This run uses the ASAP7 PDK with modified .lib files. The gates' delay, capacitance and power values were changed, so the results differ from those of the original ASAP7. The other PDK files (.lef, .gds, wire RC) are unchanged.

$ cat src/rtl/uart_pkg.sv
// Shared UART definitions: state encoding, frame geometry and baud defaults.
package uart_pkg;

  localparam int DATA_BITS   = 8;
  // 100 MHz system clock divided down to 115200 baud.
  localparam int DEFAULT_DIV = 868;

  localparam logic [1:0] ST_IDLE  = 2'd0;
  localparam logic [1:0] ST_START = 2'd1;
  localparam logic [1:0] ST_DATA  = 2'd2;
  localparam logic [1:0] ST_STOP  = 2'd3;

  // Width of a counter that spans 0..div-1 (never less than one bit).
  function automatic int cnt_width(input int div);
    return (div <= 2) ? 1 : $clog2(div);
  endfunction

endpackage

$ cat src/rtl/uart_baud_gen.sv
// Bit-period timer: counts 0..DIV-1, wraps, and flags the last cycle of each bit.
module uart_baud_gen
  import uart_pkg::*;
#(
  parameter int DIV = DEFAULT_DIV
) (
  input  logic clock,
  input  logic resetn,
  input  logic clear,
  output logic tick
);

  localparam int            CW   = cnt_width(DIV);
  localparam logic [CW-1:0] LAST = CW'(DIV - 1);

  logic [CW-1:0] cnt_q;
  logic [CW-1:0] cnt_d;

  // Next count: restart on clear or after the last cycle of a bit period.
  always_comb begin
    cnt_d = cnt_q + 1'b1;
    if (clear || (cnt_q == LAST)) begin
      cnt_d = '0;
    end
  end

  // Counter register.
  always_ff @(posedge clock) begin
    if (!resetn) begin
      cnt_q <= '0;
    end else begin
      cnt_q <= cnt_d;
    end
  end

  assign tick = (cnt_q == LAST);

endmodule

$ cat src/rtl/uart_byte_tx.sv
// 8N1 UART transmitter with a one-entry holding register so frames can run back to back.
module uart_byte_tx
  import uart_pkg::*;
#(
  parameter int DIV       = DEFAULT_DIV,
  parameter int STOP_BITS = 1
) (
  input  logic       clock,
  input  logic       resetn,
  input  logic [7:0] in_data,
  input  logic       in_valid,
  output logic       in_ready,
  output logic       txd,
  output logic       busy
);

  localparam int               IDX_W     = $clog2(DATA_BITS);
  localparam logic [IDX_W-1:0] LAST_BIT  = IDX_W'(DATA_BITS - 1);
  localparam logic             LAST_STOP = 1'(STOP_BITS - 1);

  logic [1:0]           state_q, state_d;
  logic [DATA_BITS-1:0] hold_q, hold_d;
  logic                 hold_full_q, hold_full_d;
  logic [DATA_BITS-1:0] shift_q, shift_d;
  logic [IDX_W-1:0]     bit_idx_q, bit_idx_d;
  logic                 stop_idx_q, stop_idx_d;
  logic                 txd_q, txd_d;
  logic                 baud_clear;
  logic                 baud_tick;

  uart_baud_gen #(
    .DIV (DIV)
  ) u_baud (
    .clock  (clock),
    .resetn (resetn),
    .clear  (baud_clear),
    .tick   (baud_tick)
  );

  // Frame sequencing, hold-register handshake and the next value of the serial line.
  always_comb begin
    state_d     = state_q;
    hold_d      = hold_q;
    hold_full_d = hold_full_q;
    shift_d     = shift_q;
    bit_idx_d   = bit_idx_q;
    stop_idx_d  = stop_idx_q;
    baud_clear  = 1'b0;

    case (state_q)
      ST_IDLE: begin
        if (hold_full_q) begin
          shift_d     = hold_q;
          hold_full_d = 1'b0;
          state_d     = ST_START;
          baud_clear  = 1'b1;
        end
      end
      ST_START: begin
        if (baud_tick) begin
          state_d   = ST_DATA;
          bit_idx_d = '0;
        end
      end
      ST_DATA: begin
        if (baud_tick) begin
          if (bit_idx_q == LAST_BIT) begin
            state_d    = ST_STOP;
            stop_idx_d = 1'b0;
          end else begin
            shift_d   = shift_q >> 1;
            bit_idx_d = bit_idx_q + 1'b1;
          end
        end
      end
      default: begin // ST_STOP
        if (baud_tick) begin
          if (stop_idx_q == LAST_STOP) begin
            if (hold_full_q) begin
              // Chain straight into the next start bit: no idle cycle between frames.
              shift_d     = hold_q;
              hold_full_d = 1'b0;
              state_d     = ST_START;
              baud_clear  = 1'b1;
            end else begin
              state_d = ST_IDLE;
            end
          end else begin
            stop_idx_d = stop_idx_q + 1'b1;
          end
        end
      end
    endcase

    // Accept only into an empty hold; a held byte is never overwritten.
    if (in_valid && !hold_full_q) begin
      hold_d      = in_data;
      hold_full_d = 1'b1;
    end

    // txd is registered, so it is derived from where the FSM is going.
    case (state_d)
      ST_START: txd_d = 1'b0;
      ST_DATA:  txd_d = shift_d[0];
      default:  txd_d = 1'b1;
    endcase
  end

  // State registers; reset aborts any frame and drops the held byte.
  always_ff @(posedge clock) begin
    if (!resetn) begin
      state_q     <= ST_IDLE;
      hold_q      <= '0;
      hold_full_q <= 1'b0;
      shift_q     <= '0;
      bit_idx_q   <= '0;
      stop_idx_q  <= 1'b0;
      txd_q       <= 1'b1;
    end else begin
      state_q     <= state_d;
      hold_q      <= hold_d;
      hold_full_q <= hold_full_d;
      shift_q     <= shift_d;
      bit_idx_q   <= bit_idx_d;
      stop_idx_q  <= stop_idx_d;
      txd_q       <= txd_d;
    end
  end

  assign in_ready = !hold_full_q;
  assign txd      = txd_q;
  assign busy     = (state_q != ST_IDLE) || hold_full_q;

endmodule

$ cat config.mk
export PLATFORM = asap7
export DESIGN_NAME = uart_byte_tx
export DESIGN_NICKNAME = d
export VERILOG_FILES = /design/src/rtl/uart_pkg.sv /design/src/rtl/uart_baud_gen.sv /design/src/rtl/uart_byte_tx.sv
export SDC_FILE = /design/constraint.sdc
export NUM_CORES = 1
export LEC_CHECK = 0
export BUFFER_PORTS_ARGS = -buffer_cell BUFx2_ASAP7_75t_R
export CAP_MARGIN = 20
export CELL_PAD_IN_SITES_DETAIL_PLACEMENT = 0
export CELL_PAD_IN_SITES_GLOBAL_PLACEMENT = 1
export CORE_MARGIN = 2
export CORE_UTILIZATION = 47
export CORNER = WC
export CTS_CLUSTER_DIAMETER = 40
export DETAILED_ROUTE_END_ITERATION = 16
export PLACE_DENSITY = 0.82
export SLEW_MARGIN = 0
export SYNTH_ARGS = -nofsm -noshare
export SYNTH_HDL_FRONTEND = slang
export SYNTH_SLANG_ARGS = --single-unit
export TNS_END_PERCENT = 5
export WC_NLDM_LIB_FILES = /design/modified/asap7sc7p5t_AO_RVT_SS_nldm_211120.lib /design/modified/asap7sc7p5t_INVBUF_RVT_SS_nldm_220122.lib /design/modified/asap7sc7p5t_OA_RVT_SS_nldm_211120.lib /design/modified/asap7sc7p5t_SIMPLE_RVT_SS_nldm_211120.lib /design/modified/asap7sc7p5t_SEQ_RVT_SS_nldm_220123.lib
$ cat constraint.sdc
# times in ps, capacitances in fF
create_clock -name clock -period 630 [get_ports clock]
set_clock_uncertainty 20 [all_clocks]
set_input_delay 31.5 -clock clock [delete_from_list [all_inputs] [get_ports clock]]
set_output_delay 31.5 -clock clock [all_outputs]
set_load 0.5 [all_outputs]
$ cat asap7_excerpts/config.mk
# Some lines of asap7/config.mk
# The design's config.mk overrides what is set with ?=.
export DONT_USE_CELLS          = *x1p*_ASAP7* *xp*_ASAP7*
export DONT_USE_CELLS          += SDF* ICG*
export PLACE_DENSITY ?= 0.60
export MIN_ROUTING_LAYER       ?= M2
export MIN_CLK_ROUTING_LAYER   ?= M4
export MAX_ROUTING_LAYER       ?= M7
$ cat asap7_excerpts/tech.lef
# Some lines of asap7/lef/asap7_tech_1x_201209.lef
LAYER M2
  TYPE ROUTING ;
  DIRECTION HORIZONTAL ;
  WIDTH 0.018 ;
  PITCH 0.045 0.036 ;
END M2
LAYER M3
  TYPE ROUTING ;
  DIRECTION VERTICAL ;
  PITCH 0.036 ;
  WIDTH 0.018 ;
END M3
LAYER M4
  TYPE ROUTING ;
  DIRECTION HORIZONTAL ;
  PITCH 0.048 ;
  WIDTH 0.024 ;
END M4
LAYER M5
  TYPE ROUTING ;
  DIRECTION VERTICAL ;
  PITCH 0.048 ;
  WIDTH 0.024 ;
END M5
LAYER M6
  TYPE ROUTING ;
  DIRECTION HORIZONTAL ;
  PITCH 0.064 ;
  WIDTH 0.032 ;
END M6
LAYER M7
  TYPE ROUTING ;
  DIRECTION VERTICAL ;
  PITCH 0.064 ;
  WIDTH 0.032 ;
  TYPE ROUTING ;
  DIRECTION VERTICAL ;
END M7
# Some lines of asap7/lef/asap7sc7p5t_28_R_1x_220121a.lef
SITE asap7sc7p5t
  CLASS CORE ;
  SIZE 0.054 BY 0.270 ;
END asap7sc7p5t
$ cat asap7_excerpts/setRC.tcl
# Some lines of asap7/setRC.tcl
# kohm/um and fF/um, for estimates until the routed wires are extracted.
set_layer_rc -layer M2 -resistance 4.62311E-02 -capacitance 1.84542E-01
set_layer_rc -layer M3 -resistance 3.63251E-02 -capacitance 1.53955E-01
set_layer_rc -layer M4 -resistance 2.03083E-02 -capacitance 1.89434E-01
set_layer_rc -layer M5 -resistance 1.93005E-02 -capacitance 1.71593E-01
set_layer_rc -layer M6 -resistance 1.18619E-02 -capacitance 1.76146E-01
set_layer_rc -layer M7 -resistance 1.25311E-02 -capacitance 1.47030E-01
set_wire_rc -signal -resistance 3.23151E-02 -capacitance 1.73323E-01
set_wire_rc -clock -resistance 5.13971E-02 -capacitance 1.44549E-01
$ cat asap7_excerpts/modified/cells.lib
/* modified .lib: these are not the original PDK's values */
/* An excerpt, not the whole library; the values are the modified ones that the flow read. It holds,
   for a selection of cell families, the type with the most total area after synthesis of the first
   run. Some cells of the worst setup path after layout of the first run are included. Some of that
   path's arcs have their delay table, with only the index points near the path's slews and loads.
   Of an arc's conditions, only those that set its delay on the path are kept. Further tables are
   examples, with their first few index points only. All files have the units and conditions of the
   first. Other cells, attributes and tables are omitted. */
/* /design/modified/asap7sc7p5t_AO_RVT_SS_nldm_211120.lib (modified) */
library (asap7sc7p5t_AO_RVT_SS_nldm_211120) {
  delay_model : table_lookup;
  capacitive_load_unit (1,ff);
  leakage_power_unit : "1pW";
  time_unit : "1ps";
  voltage_unit : "1V";
  nom_voltage : 0.63;
  lu_table_template (delay_template_7x7_x1) {
    variable_1 : input_net_transition;
    variable_2 : total_output_net_capacitance;
  }
  cell (AO32x1_ASAP7_75t_R) {
    area : 0.11664;
    leakage_power () {
      value : 1330.21;
    }
    pin (Y) {
      direction : output;
      function : "(A1 * A2 * A3) + (B1 * B2)";
    }
    pin (A1) {
      direction : input;
      capacitance : 0.513676;
    }
    pin (A2) {
      direction : input;
      capacitance : 0.421139;
    }
    pin (A3) {
      direction : input;
      capacitance : 0.474269;
    }
    pin (B1) {
      direction : input;
      capacitance : 0.456931;
    }
    pin (B2) {
      direction : input;
      capacitance : 0.410403;
    }
  }
  cell (AOI221x1_ASAP7_75t_R) {
    area : 0.20412;
    pin (Y) {
      direction : output;
      function : "(!A1 * !B1 * !C) + (!A1 * !B2 * !C) + (!A2 * !B1 * !C) + (!A2 * !B2 * !C)";
      timing () {
        related_pin : "B1";
        timing_sense : negative_unate;
        timing_type : combinational;
        when : "(A1 * !A2 * B2 * !C)";
        cell_fall (delay_template_7x7_x1) {
          index_1 ("40, 80");
          index_2 ("1.44, 2.88");
          values ( \
            "42.0356, 56.6545", \
            "56.1405, 73.0899" \
          );
        }
      }
    }
    pin (A1) {
      direction : input;
      capacitance : 0.902971;
    }
    pin (A2) {
      direction : input;
      capacitance : 0.853301;
    }
    pin (B1) {
      direction : input;
      capacitance : 0.904347;
    }
    pin (B2) {
      direction : input;
      capacitance : 0.860456;
    }
    pin (C) {
      direction : input;
      capacitance : 0.898283;
    }
  }
  cell (AOI22x1_ASAP7_75t_R) {
    area : 0.1458;
    pin (Y) {
      direction : output;
      function : "(!A1 * !B1) + (!A1 * !B2) + (!A2 * !B1) + (!A2 * !B2)";
      timing () {
        related_pin : "A1";
        timing_sense : negative_unate;
        timing_type : combinational;
        when : "(A2 * !B1 * B2)";
        cell_rise (delay_template_7x7_x1) {
          index_1 ("80, 160, 320");
          index_2 ("0.72, 1.44");
          values ( \
            "40.8605, 48.8373", \
            "52.7378, 63.2085", \
            "68.8223, 82.3485" \
          );
        }
      }
    }
    pin (A1) {
      direction : input;
      capacitance : 1.08642;
    }
    pin (A2) {
      direction : input;
      capacitance : 1.2343;
    }
    pin (B1) {
      direction : input;
      capacitance : 0.991241;
    }
    pin (B2) {
      direction : input;
      capacitance : 1.14219;
    }
  }
}
/* /design/modified/asap7sc7p5t_INVBUF_RVT_SS_nldm_220122.lib (modified) */
library (asap7sc7p5t_INVBUF_RVT_SS_nldm_211120) {
  lu_table_template (delay_template_7x7_x1) {
    variable_1 : input_net_transition;
    variable_2 : total_output_net_capacitance;
  }
  cell (BUFx2_ASAP7_75t_R) {
    area : 0.0729;
    leakage_power () {
      value : 1904.76;
    }
    pin (Y) {
      direction : output;
      function : "A";
      timing () {
        related_pin : "A";
        timing_sense : positive_unate;
        timing_type : combinational;
        cell_rise (delay_template_7x7_x1) {
          index_1 ("5, 10, 20");
          index_2 ("1.44, 2.88, 5.76");
          values ( \
            "30.0207, 36.5369, 48.4194", \
            "32.3542, 38.8995, 50.6598", \
            "36.7733, 43.2596, 55.1531" \
          );
        }
      }
    }
    pin (A) {
      direction : input;
      capacitance : 0.673645;
    }
  }
  cell (INVx1_ASAP7_75t_R) {
    area : 0.04374;
    leakage_power () {
      value : 813.232;
    }
    pin (Y) {
      direction : output;
      function : "!A";
      timing () {
        related_pin : "A";
        timing_sense : negative_unate;
        timing_type : combinational;
        cell_rise (delay_template_7x7_x1) {
          index_1 ("40, 80, 160, 320");
          index_2 ("1.44, 2.88, 5.76");
          values ( \
            "27.631, 38.013, 57.0072", \
            "37.0815, 51.4217, 72.6547", \
            "49.2968, 69.334, 99.1074", \
            "65.0995, 92.295, 134.23" \
          );
        }
      }
    }
    pin (A) {
      direction : input;
      capacitance : 0.856574;
    }
  }
}
/* /design/modified/asap7sc7p5t_OA_RVT_SS_nldm_211120.lib (modified) */
library (asap7sc7p5t_OA_RVT_SS_nldm_211120) {
  lu_table_template (delay_template_7x7_x1) {
    variable_1 : input_net_transition;
    variable_2 : total_output_net_capacitance;
  }
  cell (OA211x2_ASAP7_75t_R) {
    area : 0.11664;
    leakage_power () {
      value : 2603.88;
    }
    pin (Y) {
      direction : output;
      function : "(A1 * B * C) + (A2 * B * C)";
      timing () {
        related_pin : "A1";
        timing_sense : positive_unate;
        timing_type : combinational;
        cell_rise (delay_template_7x7_x1) {
          index_1 ("5, 10");
          index_2 ("1.44, 2.88");
          values ( \
            "35.9422, 42.1405", \
            "37.2603, 43.4434" \
          );
        }
      }
    }
    pin (A1) {
      direction : input;
      capacitance : 0.669727;
    }
    pin (A2) {
      direction : input;
      capacitance : 0.712476;
    }
    pin (B) {
      direction : input;
      capacitance : 0.540114;
    }
    pin (C) {
      direction : input;
      capacitance : 0.555231;
    }
  }
}
/* /design/modified/asap7sc7p5t_SIMPLE_RVT_SS_nldm_211120.lib (modified) */
library (asap7sc7p5t_SIMPLE_RVT_SS_nldm_211120) {
  lu_table_template (delay_template_7x7_x1) {
    variable_1 : input_net_transition;
    variable_2 : total_output_net_capacitance;
  }
  power_lut_template (power_template_7x7_x1) {
    variable_1 : input_transition_time;
    variable_2 : total_output_net_capacitance;
  }
  cell (AND2x2_ASAP7_75t_R) {
    area : 0.08748;
    pin (Y) {
      direction : output;
      function : "(A * B)";
      timing () {
        related_pin : "B";
        timing_sense : positive_unate;
        timing_type : combinational;
        cell_rise (delay_template_7x7_x1) {
          index_1 ("80, 160");
          index_2 ("1.44, 2.88");
          values ( \
            "42.5644, 47.6772", \
            "53.7119, 59.0313" \
          );
        }
      }
    }
    pin (A) {
      direction : input;
      capacitance : 0.496721;
    }
    pin (B) {
      direction : input;
      capacitance : 0.544331;
    }
  }
  cell (AND3x1_ASAP7_75t_R) {
    area : 0.08748;
    leakage_power () {
      value : 1824.44;
    }
    pin (Y) {
      direction : output;
      function : "(A * B * C)";
      internal_power () {
        related_pin : "C";
        rise_power (power_template_7x7_x1) {
          index_1 ("5, 10, 20");
          index_2 ("0.72, 1.44");
          values ( \
            "0.117118, 0.12147", \
            "0.114323, 0.118578", \
            "0.11043, 0.114416" \
          );
        }
      }
    }
    pin (A) {
      direction : input;
      capacitance : 0.609021;
    }
    pin (B) {
      direction : input;
      capacitance : 0.567358;
    }
    pin (C) {
      direction : input;
      capacitance : 0.566481;
    }
  }
  cell (AND4x2_ASAP7_75t_R) {
    area : 0.11664;
    pin (Y) {
      direction : output;
      function : "(A * B * C * D)";
      timing () {
        related_pin : "D";
        timing_sense : positive_unate;
        timing_type : combinational;
        cell_rise (delay_template_7x7_x1) {
          index_1 ("5, 10, 20");
          index_2 ("2.88, 5.76, 11.52");
          values ( \
            "52.4465, 63.0314, 81.2128", \
            "53.4959, 64.1038, 82.2487", \
            "55.1855, 65.8191, 83.9547" \
          );
        }
      }
    }
    pin (A) {
      direction : input;
      capacitance : 0.612629;
    }
    pin (B) {
      direction : input;
      capacitance : 0.566261;
    }
    pin (C) {
      direction : input;
      capacitance : 0.562233;
    }
    pin (D) {
      direction : input;
      capacitance : 0.58185;
    }
  }
  cell (NAND2x1_ASAP7_75t_R) {
    area : 0.08748;
    leakage_power () {
      value : 836.318;
    }
    pin (Y) {
      direction : output;
      function : "(!A) + (!B)";
      timing () {
        related_pin : "A";
        timing_sense : negative_unate;
        timing_type : combinational;
        cell_rise (delay_template_7x7_x1) {
          index_1 ("5, 10");
          index_2 ("0.72, 1.44, 2.88");
          values ( \
            "17.5116, 23.0643, 33.9357", \
            "19.4351, 25.0355, 35.952" \
          );
        }
      }
      internal_power () {
        related_pin : "B";
        rise_power (power_template_7x7_x1) {
          index_1 ("5, 10, 20");
          index_2 ("0.72, 1.44, 2.88");
          values ( \
            "0.204381, 0.210774, 0.215424", \
            "0.195987, 0.203991, 0.209535", \
            "0.189469, 0.193787, 0.201869" \
          );
        }
      }
    }
    pin (A) {
      direction : input;
      capacitance : 1.23936;
    }
    pin (B) {
      direction : input;
      capacitance : 1.23875;
    }
  }
  cell (NOR2x1_ASAP7_75t_R) {
    area : 0.08748;
    leakage_power () {
      value : 1650.09;
    }
    pin (Y) {
      direction : output;
      function : "(!A * !B)";
      timing () {
        related_pin : "A";
        timing_sense : negative_unate;
        timing_type : combinational;
        cell_rise (delay_template_7x7_x1) {
          index_1 ("5, 10, 20");
          index_2 ("0.72, 1.44");
          values ( \
            "14.2236, 18.9667", \
            "15.8883, 20.6666", \
            "18.7702, 23.5842" \
          );
        }
      }
    }
    pin (A) {
      direction : input;
      capacitance : 1.28808;
    }
    pin (B) {
      direction : input;
      capacitance : 1.30925;
    }
  }
  cell (OR2x2_ASAP7_75t_R) {
    area : 0.08748;
    leakage_power () {
      value : 1781.12;
    }
    pin (Y) {
      direction : output;
      function : "(A) + (B)";
      timing () {
        related_pin : "A";
        timing_sense : positive_unate;
        timing_type : combinational;
        cell_rise (delay_template_7x7_x1) {
          index_1 ("5, 10, 20");
          index_2 ("1.44, 2.88");
          values ( \
            "21.7339, 26.1547", \
            "23.3028, 27.7194", \
            "26.2755, 30.6808" \
          );
        }
      }
    }
    pin (A) {
      direction : input;
      capacitance : 0.69063;
    }
    pin (B) {
      direction : input;
      capacitance : 0.710759;
    }
  }
  cell (XNOR2x2_ASAP7_75t_R) {
    area : 0.16038;
    leakage_power () {
      value : 3771.95;
    }
    pin (Y) {
      direction : output;
      function : "(A * B) + (!A * !B)";
      timing () {
        related_pin : "A";
        timing_sense : positive_unate;
        timing_type : combinational;
        when : "B";
        cell_rise (delay_template_7x7_x1) {
          index_1 ("5, 10, 20");
          index_2 ("1.44, 2.88");
          values ( \
            "33.5149, 39.7001", \
            "34.9058, 41.0932", \
            "37.6472, 43.8232" \
          );
        }
      }
    }
    pin (A) {
      direction : input;
      capacitance : 1.21796;
    }
    pin (B) {
      direction : input;
      capacitance : 1.15937;
    }
  }
}
/* /design/modified/asap7sc7p5t_SEQ_RVT_SS_nldm_220123.lib (modified) */
library (asap7sc7p5t_SEQ_RVT_SS_nldm_220123) {
  lu_table_template (delay_template_7x7) {
    variable_1 : input_net_transition;
    variable_2 : total_output_net_capacitance;
  }
  power_lut_template (passive_power_template_7x1) {
    variable_1 : input_transition_time;
  }
  cell (DFFHQNx1_ASAP7_75t_R) {
    area : 0.2916;
    leakage_power () {
      value : 2613.04;
    }
    pin (QN) {
      direction : output;
      function : "IQN";
      timing () {
        related_pin : "CLK";
        timing_sense : non_unate;
        timing_type : rising_edge;
        cell_fall (delay_template_7x7) {
          index_1 ("20, 40, 80");
          index_2 ("5.76, 11.52, 23.04");
          values ( \
            "123.998, 157.628, 219.323", \
            "131.379, 165.069, 226.709", \
            "142.852, 176.554, 238.198" \
          );
        }
      }
    }
    pin (CLK) {
      direction : input;
      capacitance : 0.473436;
      internal_power () {
        when : "(!D * !QN)";
        fall_power (passive_power_template_7x1) {
          index_1 ("5, 10, 20");
          values ( \
            "0.537049, 0.534547, 0.529671" \
          );
        }
      }
    }
    pin (D) {
      direction : input;
      capacitance : 0.55621;
    }
    ff (IQN,IQNN) {
      clocked_on : "CLK";
      next_state : "!D";
    }
  }
}
# results with the modified .lib
The excerpt's cells in the synthesized netlist of the first run
cells by type
  cell type         number  area of all instances (um2)
  DFFHQNx1          33      9.623
  NAND2x1           33      2.887
  AND3x1            17      1.487
  OA211x2           11      1.283
  INVx1             24      1.050
  AO32x1            7       0.816
  AND2x2            6       0.525
  NOR2x1            6       0.525
  OR2x2             5       0.437
  BUFx2             5       0.364
  XNOR2x2           2       0.321
  AOI221x1          1       0.204
  AOI22x1           1       0.146
  AND4x2            1       0.117
  other types (14)  43      4.520
  all cells         195     24.305

Cell delays on the worst setup path of the routed design of the first run
Extracted parasitics: loads include the wires, and delays are computed at the effective capacitance, not at the whole load.

launch
  path type = register to register
  clock arrival at the launching flip-flop = 102.5 ps

arcs
  cell type  timing arc  edge in and out  input wire delay (ps)  input transition (ps)  load (fF)  arc delay (ps)  output arrival (ps)
  DFFHQNx1   CLK to QN   rise to fall     0.0                    62.9                   10.89      167.2           269.7
  INVx1      A to Y      fall to rise     1.5                    147.2                  4.11       78.5            349.7
  AND2x2     B to Y      rise to rise     0.1                    100.9                  1.61       46.0            395.9
  AND4x2     D to Y      rise to rise     0.1                    19.8                   9.92       77.8            473.9
  AOI221x1   B1 to Y     rise to fall     2.1                    79.2                   2.61       69.5            545.5
  AOI22x1    A1 to Y     fall to rise     0.2                    84.0                   0.66       40.8            586.5

at the end point
  arrival = 586.6 ps
  required time = 684.7 ps
  path slack = 98.1 ps

# results with the modified .lib
==> results of run 1 <==
state kept, by name, summed over array words and instances, names as in the netlist:
name          flops
u_baud.cnt_q     10
hold_q            8
shift_q           8
bit_idx_q         3
state_q           2
hold_full_q       1
txd               1
how the worst max path moves through the flow:
stage | to | slack, ps | cells past startpoint
3_3_place_gp | txd | 133 | 5
3_5_place_dp | txd | 118 | 5
6_report | txd | 98 | 5
2_1_floorplan | txd | 156 | 6
4_1_cts | txd | 102 | 5
5_1_grt | txd | 86 | 5
worst max-delay path, delay by kind of cell (launching register included):
family | cells | cell delay, ps
buf+inv | 1 | 78
compound gates | 2 | 110
flops | 1 | 167
simple gates | 2 | 124
power by group:
group	total (mW)	switching (mW)	internal [mW]
logic	0.0200	0.00820	0.0116
registers	0.0654	0.00329	0.0620
clock network	0.0280	0.0183	0.00971
metal layers:
layer	share of wire [%]	vias to the layer above	wire, um	global-route usage, %
M6	0	0	0	0
M7	0	-	0	0
M5	2.4	0	10	1.29
M3	46	76	193	7.84
M2	42	918	175	9.92
M1	-	733	-	-
M4	9.5	10	40	2.19
cells by family after synthesis:
| kind of cell | Yosys count | synth area share (%) |
|---|---|---|
| flip-flops | 33 | 39.6 |
| AND/OR/NAND/NOR | 85 | 31.7 |
| AO/OA/AOI/OAI | 40 | 18.7 |
| XOR/XNOR | 3 | 1.98 |
| buffers and inverters | 34 | 8.04 |
layout make-up:
type | instances | area [um^2] | area share [%]
clock buffers | 5 | 0.365 | 1.31
clock inverters | 3 | 0.175 | 0.627
inverters | 25 | 1.11 | 3.97
multi-input cells | 128 | 12.7 | 45.6
flip-flops and latches | 33 | 9.62 | 34.5
well taps | 52 | 1.52 | 5.43
repair buffers | 33 | 2.41 | 8.62
Yosys cell counts:
cell,count
DFFHQNx1,33
NAND2x1,33
INVx1,24
AND3x1,17
OA21x2,12
OA211x2,11
AO32x1,7
AND2x2,6
NOR2x1,6
BUFx2,5
OR2x2,5
OR3x1,5
AND4x1,4
AO21x1,4
OR4x1,4
AOI21x1,3
AND5x1,2
BUFx6f,2
OR5x1,2
XNOR2x2,2
AND4x2,1
AOI211x1,1
AOI221x1,1
AOI22x1,1
BUFx3,1
BUFx4,1
INVx2,1
XOR2x2,1
through the flow:
step / setup WS [ps] / total power, mW / instance area [um^2]
2_1_floorplan: 156 / 0.0836 / 24.3
3_3_place_gp: 133 / 0.0856 / 26.1
3_5_place_dp: 118 / 0.0859 / 26.1
4_1_cts: 102 / 0.114 / 27.9
5_1_grt: 86.3 / 0.117 / 27.9
6_report: 98.1 / 0.113 / 27.9
==> results.yml, run 1 <==
critical_path:
  r2r-start: "state_q[1]"
  required_ps: 685
  cp_max_fo: 13
  r2r_cells: 5
  critical_path_arrival_ps: 587
  path_class: "reg -> reg"
  r2r_slack_ps: 98
  cpMaxStageDelayCell: "DFFHQNx1"
  critPathMaxStageDelay_ps: 167
  cp-end-kind: "flop"
  startpoint: "state_q[1]"
  r2r-end: "txd"
  crit_path_cell_trace: "INVx1 > AND2x2 > AND4x2 > AOI221x1 > AOI22x1"
  cp-start-kind: "flop"
timing:
  hold_viol_final: 0
  setup_tns_ps: 0
  fin_hold_ws_ps: 12.8
  drv_slew: 0
  fin_crit_sh_pct: 84.4
  tightest_slew_ps: 188
  finalSetupViolations: 0
  rsz0062_at_grt: "false"
  fin_crit_ps: 532
  slew_headroom_pct: 41.2
  fmax_ghz: 1.88
synth:
  synth_top_area_cell: "DFFHQNx1"
  syn_inst: 195
  yosys_warnings: 1
  synth_area_leaders: "DFFHQNx1 (40%), NAND2x1 (12%), AND3x1 (6.1%)"
  yosysTopAreaCellShare_pct: 39.6
  syn-num-nets: 206
  syn-cell-area_um2: 24.3
  yosysSeqAreaShare_pct: 39.6
  postSynthAreaPerCell_um2: 0.125
  yosysUniqueCellTypes: 28
  ys_ff_latch: 33
detailed_routing:
  dr.pass1.iters: 3
  route.detailed.wl_per_inst_um: 1.51
  drtIter0Drc: 83
  drc: 0
  vias_per_cell: 6.23
  wirelength_um: 420
  routed-via-count: 1737
  ant_nets: 0
die:
  rows: 26
  dieWidth_um: 11.2
  dieArea_um2: 125
  die_height_um: 11.2
  start_util_pct: 48.6
  core_um2: 50.0
  io_pins: 14
clocking:
  root_buffer: "BUFx2"
  htree_levels: 2
  cts_tree: "built"
  clk_path_buf_depth: 2
  cts.sinks: 33
  post_cts_resized: 0
  clk_pin_slew_worst_paths_ps: 68
  cts-hold-fix-buffers: 18
  post-cts-setup-buffers: 0
  cts_inserted_buffers: 5
  clk_latency_ps: 105
final_layout:
  drive_above_1_share_pct: 34.8
  fin_nets: 237
  final_util_pct: 55.8
  final_common_cell: "BUFx2"
  antennaDiodeCount: 0
  syn2layout_area_growth_pct: 14.9
  fillCellCount: 273
  fin_cells: 279
  final_cell_mix: "BUFx2 (38), NAND2x1 (33), DFFHQNx1 (33)"
global_routing:
  grt_start_max_net_pins: 23
  grt_pass1_vias: 1636
  grt_usage_pct: 4.35
  grt_pass1_wl_um: 719
  grt_overflow_total: 0
power_and_ir_drop:
  power_density_mw_per_mm2: 4060
  ir_drop_v: 0.000860
  leakagePower_nw: 313
flow_run:
  cap_violations: 0
placement:
  port_buffers: 13
  place_inst: 253
  hpwl_um: 301
  place_congestion: 0.519
worst_hold_path:
  hold_path_class: "in -> reg"
  hold_depth: 4
  hold_path_end: "hold_q[2]"
  hold_start: "in_data[2]"
outcome:
  status: "finished, final reports clean"
(Power assumes the default switching activity.)
==> inputs of run 2 (changes only) <==
--- a/config.mk
+++ b/config.mk
@@ -5,6 +5,7 @@
 export SDC_FILE = /design/constraint.sdc
 export NUM_CORES = 1
 export LEC_CHECK = 0
+export ABC_AREA = 1
 export BUFFER_PORTS_ARGS = -buffer_cell BUFx2_ASAP7_75t_R
 export CAP_MARGIN = 20
 export CELL_PAD_IN_SITES_DETAIL_PLACEMENT = 0
@@ -14,7 +15,7 @@
 export CORNER = WC
 export CTS_CLUSTER_DIAMETER = 40
 export DETAILED_ROUTE_END_ITERATION = 16
-export PLACE_DENSITY = 0.82
+export PLACE_DENSITY = 0.83
 export SLEW_MARGIN = 0
 export SYNTH_ARGS = -nofsm -noshare
 export SYNTH_HDL_FRONTEND = slang
==> constraint.sdc (replaced) <==
# times in ps, capacitances in fF
create_clock -name clock -period 506 [get_ports clock]
set_clock_uncertainty 20 [all_clocks]
set_input_delay 25.3 -clock clock [delete_from_list [all_inputs] [get_ports clock]]
set_output_delay 25.3 -clock clock [all_outputs]
set_load 0.5 [all_outputs]
# results with the modified .lib
==> run 2 against run 1 <==
Compared with the run above:
- wire length increased by 6.2%
- worst hold slack got worse by 5.8 ps
- via count increased by 8.5%
- clock power increased by 41%
==> results.yml, run 2 <==
outcome:
  status: "finished, final reports clean"
placement:
  place_congestion: 0.528
  hpwl_um: 331
  place_ws_ps: 31.7
  port_buffers: 13
global_routing:
  grt_pass1_vias: 1825
  grt_start_max_net_pins: 20
  grt_pass1_wl_um: 778
  grt_usage_pct: 4.38
  grt_overflow_total: 0
clocking:
  root_buffer: "BUFx2"
  htree_levels: 2
  clk_pin_slew_worst_paths_ps: 70
  cts_inserted_buffers: 5
  post_cts_resized: 0
  cts_tree: "built"
  clk_latency_ps: 106
  clk_path_buf_depth: 2
  cts.sinks: 33
final_layout:
  syn2layout_area_growth_pct: 18.4
  fin_nets: 279
  top_regs: "u_baud.cnt_q: 10 flops, hold_q: 8 flops, shift_q: 8 flops"
  final_common_cell: "BUFx2"
  final_util_pct: 57.8
  final_cell_mix: "BUFx2 (52), INVx1 (36), DFFHQNx1 (32)"
  drive_above_1_share_pct: 40.5
  antennaDiodeCount: 0
  largest_reg_flops: 10
  largest_register: "u_baud.cnt_q"
die:
  rows: 27
  io_pins: 14
  start_util_pct: 48.8
  dieWidth_um: 11.5
  core_um2: 54.3
  dieArea_um2: 132
  die_height_um: 11.5
critical_path:
  required_ps: 561
  path_class: "reg -> reg"
  r2r-start: "state_q[0]"
  r2r_slack_ps: 16
  r2r_cells: 7
  r2r-end: "bit_idx_q[0]"
  cp-end-kind: "flop"
  critical_path_arrival_ps: 545
  cp-start-kind: "flop"
  cp_max_fo: 4
power_and_ir_drop:
  pwr-share-comb_pct: 22.8
  p_switching_uw: 41.4
  p_int_uw: 115
  p_seq_share_pct: 52.0
  switching_share_pct: 26.4
  power_density_mw_per_mm2: 5000
  ir_drop_v: 0.00123
  pwr-share-clk_pct: 25.2
  leakagePower_nw: 417
timing:
  fmax_ghz: 2.04
  layout_setup_ws_ps: 16.1
  setup_tns_ps: 0
  rsz0062_at_grt: "false"
  fin_crit_ps: 490
  hold_viol_final: 0
  drv_slew: 0
  tightest_slew_ps: 151
  slew_headroom_pct: 52.8
  finalSetupViolations: 0
  fin_crit_sh_pct: 96.8
detailed_routing:
  wl_m4_um: 24
  wirelength_um: 446
  drtIter0Drc: 34
  drc: 0
  wl_m2_um: 196
  route.detailed.wl_per_inst_um: 1.38
  dr.pass1.iters: 2
  routed-via-count: 1885
  ant_nets: 0
  wl_m3_um: 211
  vias_per_cell: 5.84
synth:
  synth.most_common_cell: "INVx1"
  yosysSeqAreaShare_pct: 36.3
  syn-num-nets: 232
  syn_inst: 221
  ys_ff_latch: 33
  postSynthAreaPerCell_um2: 0.120
  yosysTopAreaCellShare_pct: 36.3
  syn-cell-area_um2: 26.5
  synth_ff_type: "DFFHQNx1"
  synth_top_area_cell: "DFFHQNx1"
  synth_area_leaders: "DFFHQNx1 (36%), AND3x1 (6.9%), INVx1 (5.9%)"
  yosysUniqueCellTypes: 25
  synth_common_cells: "INVx1 (36), DFFHQNx1 (33), AND3x1 (21), NOR2x1 (17), OA21x2 (15)"
  synthArstFlopShare_pct: 0
  yosys_warnings: 1
worst_hold_path:
  hold_start: "in_valid"
  hold_path_end: "hold_full_q"
  hold_path_class: "in -> reg"
  hold_depth: 4
flow_run:
  cap_violations: 0
-- run 2: cell count changes after synthesis, moves of 4 or more --
cell,delta
AND2x4,+6
AND2x2,+6
NOR2x1,+11
NOR2x2,+4
AND3x1,+4
OR3x1,+8
AO21x1,+9
NAND2x1,-25
INVx1,+12
OR2x2,-5
AO32x1,-7
OAI21x1,+13
-- run 2: cell families after synthesis --
group | synth area share [%]
xor gates and xnor gates | 0.605
AOI/OAI and AO/OA | 22.2
DFF | 36.3
buffers and inverters | 9.74
and+or+nand+nor | 31.2
-- run 2: how the worst max path moves through the flow --
stage                     from      endpoint  slack [ps]
CTS                 state_q[0]  bit_idx_q[1]           9
floorplan           state_q[1]    shift_q[6]          12
global placement    state_q[0]  bit_idx_q[0]          37
detailed placement  state_q[0]  bit_idx_q[0]          32
finish              state_q[0]  bit_idx_q[0]          16
global route        state_q[0]  bit_idx_q[1]           2
-- run 2: stage by stage --
step | area [um^2] | power [mW] | hold slack [ps] | instances
floorplan | 26.5 | 0.113 | 53.9 | 221
global placement | 29.1 | 0.117 | 85.7 | 292
detailed placement | 29.1 | 0.117 | 86.7 | 292
CTS | 31.2 | 0.157 | 2.12 | 320
global route | 31.4 | 0.162 | 0.732 | 323
finish | 31.4 | 0.157 | 7.06 | 323
-- run 2: cell type report --
cell class	count	area (um^2)
tap	54	1.57
sequential	33	9.64
fill	323	22.9
timing repair buffer	46	3.35
clock inverter	1	0.0583
multi-input combinational	142	14.3
inverter	40	1.88
clock buffer	7	0.583
-- run 2: worst max-delay path, stage by stage (launching register included) --
cell and delay, ps:
DFFHQNx1 140, NAND2x2 61, INVx2 28, AND2x2 32, AND3x1 42, BUFx2 64
OAI21x1 29, OA211x2 42
-- run 2: power by group through the flow --
| stage | Clock, mW | Combinational (mW) | Sequential [mW] |
|---|---|---|---|
| 2_1_floorplan | 0 | 0.0290 | 0.0845 |
| 3_3_place_gp | 0 | 0.0327 | 0.0846 |
| 3_5_place_dp | 0 | 0.0327 | 0.0846 |
| 4_1_cts | 0.0398 | 0.0357 | 0.0816 |
| 5_1_grt | 0.0424 | 0.0374 | 0.0819 |
| 6_report | 0.0395 | 0.0358 | 0.0816 |
-- run 2: metal layers --
| metal | vias to the layer above | GRT usage (%) | part of all wire, % |
|---|---|---|---|
| M1 | 816 | - | - |
| M2 | 1008 | 9.55 | 44 |
| M3 | 44 | 8.62 | 47 |
| M4 | 17 | 1.90 | 5.4 |
| M5 | 0 | 1.25 | 3.1 |
| M6 | 0 | 0 | 0 |
| M7 | - | 0 | 0 |
-- run 2: repair_timing --
action | in CTS | in global routing
hold buffers | 20 | 2
setup buffers | 0 | 1
setup endpoints to repair | 0 | 2
hold endpoints to repair | 13 | 2
==> inputs of run 3 (changes only) <==
--- a/config.mk
+++ b/config.mk
@@ -16,6 +16,7 @@
 export CTS_CLUSTER_DIAMETER = 40
 export DETAILED_ROUTE_END_ITERATION = 16
 export PLACE_DENSITY = 0.83
+export REMOVE_ABC_BUFFERS = 1
 export SLEW_MARGIN = 0
 export SYNTH_ARGS = -nofsm -noshare
 export SYNTH_HDL_FRONTEND = slang
# results with the modified .lib
==> run 3 against run 2 <==
Compared with the run above:
- sequential cell count is the same
- clock-buffer cell count shrank 1
- sequential share of layout area grew 0.24 points
- largest power group unchanged
- worst setup slack gained 1.2 ps
==> results.yml, run 3 (synthesis gave the netlist of run 2 again) <==
final_layout:
  drive_above_1_share_pct: 39.5
  fin_cells: 320
  fillCellCount: 304
  syn2layout_area_growth_pct: 17.5
  fin_nets: 276
  final_cell_mix: "BUFx2 (48), INVx1 (37), DFFHQNx1 (32)"
  final_common_cell: "BUFx2"
  largest_reg_flops: 10
  antennaDiodeCount: 0
  largest_register: "u_baud.cnt_q"
  top_regs: "u_baud.cnt_q: 10 flops, hold_q: 8 flops, shift_q: 8 flops"
clocking:
  clk_pin_slew_worst_paths_ps: 62
  cts_inserted_buffers: 5
  clk_path_buf_depth: 2
  cts_tree: "built"
  root_buffer: "BUFx2"
  clk_latency_ps: 105
  post-cts-setup-buffers: 0
  cts.sinks: 33
  htree_levels: 2
power_and_ir_drop:
  p_int_uw: 111
  total_power_uw: 153
  p_seq_share_pct: 53.6
  leakagePower_nw: 413
  switching_share_pct: 27.2
  power_density_mw_per_mm2: 4910
  p_switching_uw: 41.6
  pwr-share-comb_pct: 23.6
  ir_drop_v: 0.00102
  pwr-share-clk_pct: 22.9
global_routing:
  grt_start_max_net_pins: 20
  grt_pass1_vias: 1739
  grt_overflow_total: 0
  grt_pass1_wl_um: 778
  grt_usage_pct: 4.43
critical_path:
  critical_path_arrival_ps: 549
  cp_max_fo: 4
  path_class: "reg -> reg"
  r2r_cells: 7
  required_ps: 567
  r2r_slack_ps: 17
  cp-start-kind: "flop"
  cp-end-kind: "flop"
die:
  die_height_um: 11.5
  core_um2: 54.3
  io_pins: 14
  dieArea_um2: 132
  rows: 27
  start_util_pct: 48.8
  dieWidth_um: 11.5
timing:
  hold_viol_final: 0
  tightest_slew_ps: 153
  fin_crit_sh_pct: 96.6
  drv_slew: 0
  slew_headroom_pct: 52.3
  fin_crit_ps: 489
  rsz0062_at_grt: "false"
  finalSetupViolations: 0
  fmax_ghz: 2.05
worst_hold_path:
  hold_path_class: "in -> reg"
  hold_depth: 4
detailed_routing:
  wl_m4_um: 27
  dr.pass1.iters: 4
  routed-via-count: 1942
  vias_per_cell: 6.07
  drtIter0Drc: 60
  ant_nets: 0
  route.detailed.wl_per_inst_um: 1.48
  drc: 0
  wl_m3_um: 223
  wirelength_um: 474
  wl_m2_um: 200
outcome:
  status: "finished, final reports clean"
placement:
  place_congestion: 0.542
  hpwl_um: 340
  port_buffers: 13
  place_inst: 291
flow_run:
  cap_violations: 0
-- run 3: cell count changes in the layout (fill, tap and decap cells not counted) --
cell / delta
INVx1: +1
BUFx2: -4
-- run 3: power by group through the flow --
stage	logic, mW	registers, mW	clock network [mW]
floorplan	0.0263	0.0854	0
global placement	0.0327	0.0849	0
detailed placement	0.0327	0.0849	0
CTS	0.0359	0.0819	0.0352
global route	0.0375	0.0822	0.0372
finish	0.0360	0.0819	0.0349
-- run 3: path summary, 6_finish.rpt --
| kind | start | endpoint |
|---|---|---|
| max | state_q[0] | bit_idx_q[0] |
| min | in_valid | hold_full_q |
| max reg2reg | state_q[0] | bit_idx_q[0] |
| min reg2reg | shift_q[7] | shift_q[7] |
-- run 3: layout make-up --
| cell class | instances | area [um^2] | area share, % |
|---|---|---|---|
| Inverter | 40 | 1.88 | 6.04 |
| Clock buffer | 6 | 0.437 | 1.40 |
| Sequential cell | 33 | 9.64 | 30.9 |
| Tap cell | 54 | 1.57 | 5.06 |
| Multi-Input combinational cell | 142 | 14.3 | 45.9 |
| Timing Repair Buffer | 43 | 3.21 | 10.3 |
| Clock inverter | 2 | 0.102 | 0.328 |
-- run 3: what timing repair did --
| action | in CTS | in global routing |
|---|---|---|
| hold buffers | 21 | 0 |
| gates resized for setup | 0 | 0 |
| hold endpoints to repair | 10 | 0 |
-- run 3: critical path, cell delays in order, from the launching register on --
cell and delay (ps):
DFFHQNx1 136, NAND2x2 68, INVx2 29, AND2x2 33, AND3x1 43, BUFx2 65, OAI21x1 29, OA211x2 42
-- run 3: stage by stage --
stage	TNS (ps)	hold WS [ps]	area (um^2)	util (%)	setup slack (ps)
final	0	10.9	31.1	57.3	17.3
after global routing	0	8.54	31.1	57.3	6.04
after CTS	0	7.38	31.1	57.3	15.7
after detailed placement	0	87.0	29.1	53.5	29.3
after global placement	0	85.9	29.1	53.5	32.3
after floorplan	-822	6.05	25.8	-	-101
-- run 3: routing by layer --
layer / share of wire [%] / vias up / global-route usage [%]
M1: - / 810 / -
M4: 5.7 / 22 / 1.45
M5: 4.9 / 0 / 1.92
M2: 42 / 1040 / 9.81
M6: 0 / 0 / 0
M3: 47 / 70 / 8.44
M7: 0 / - / 0
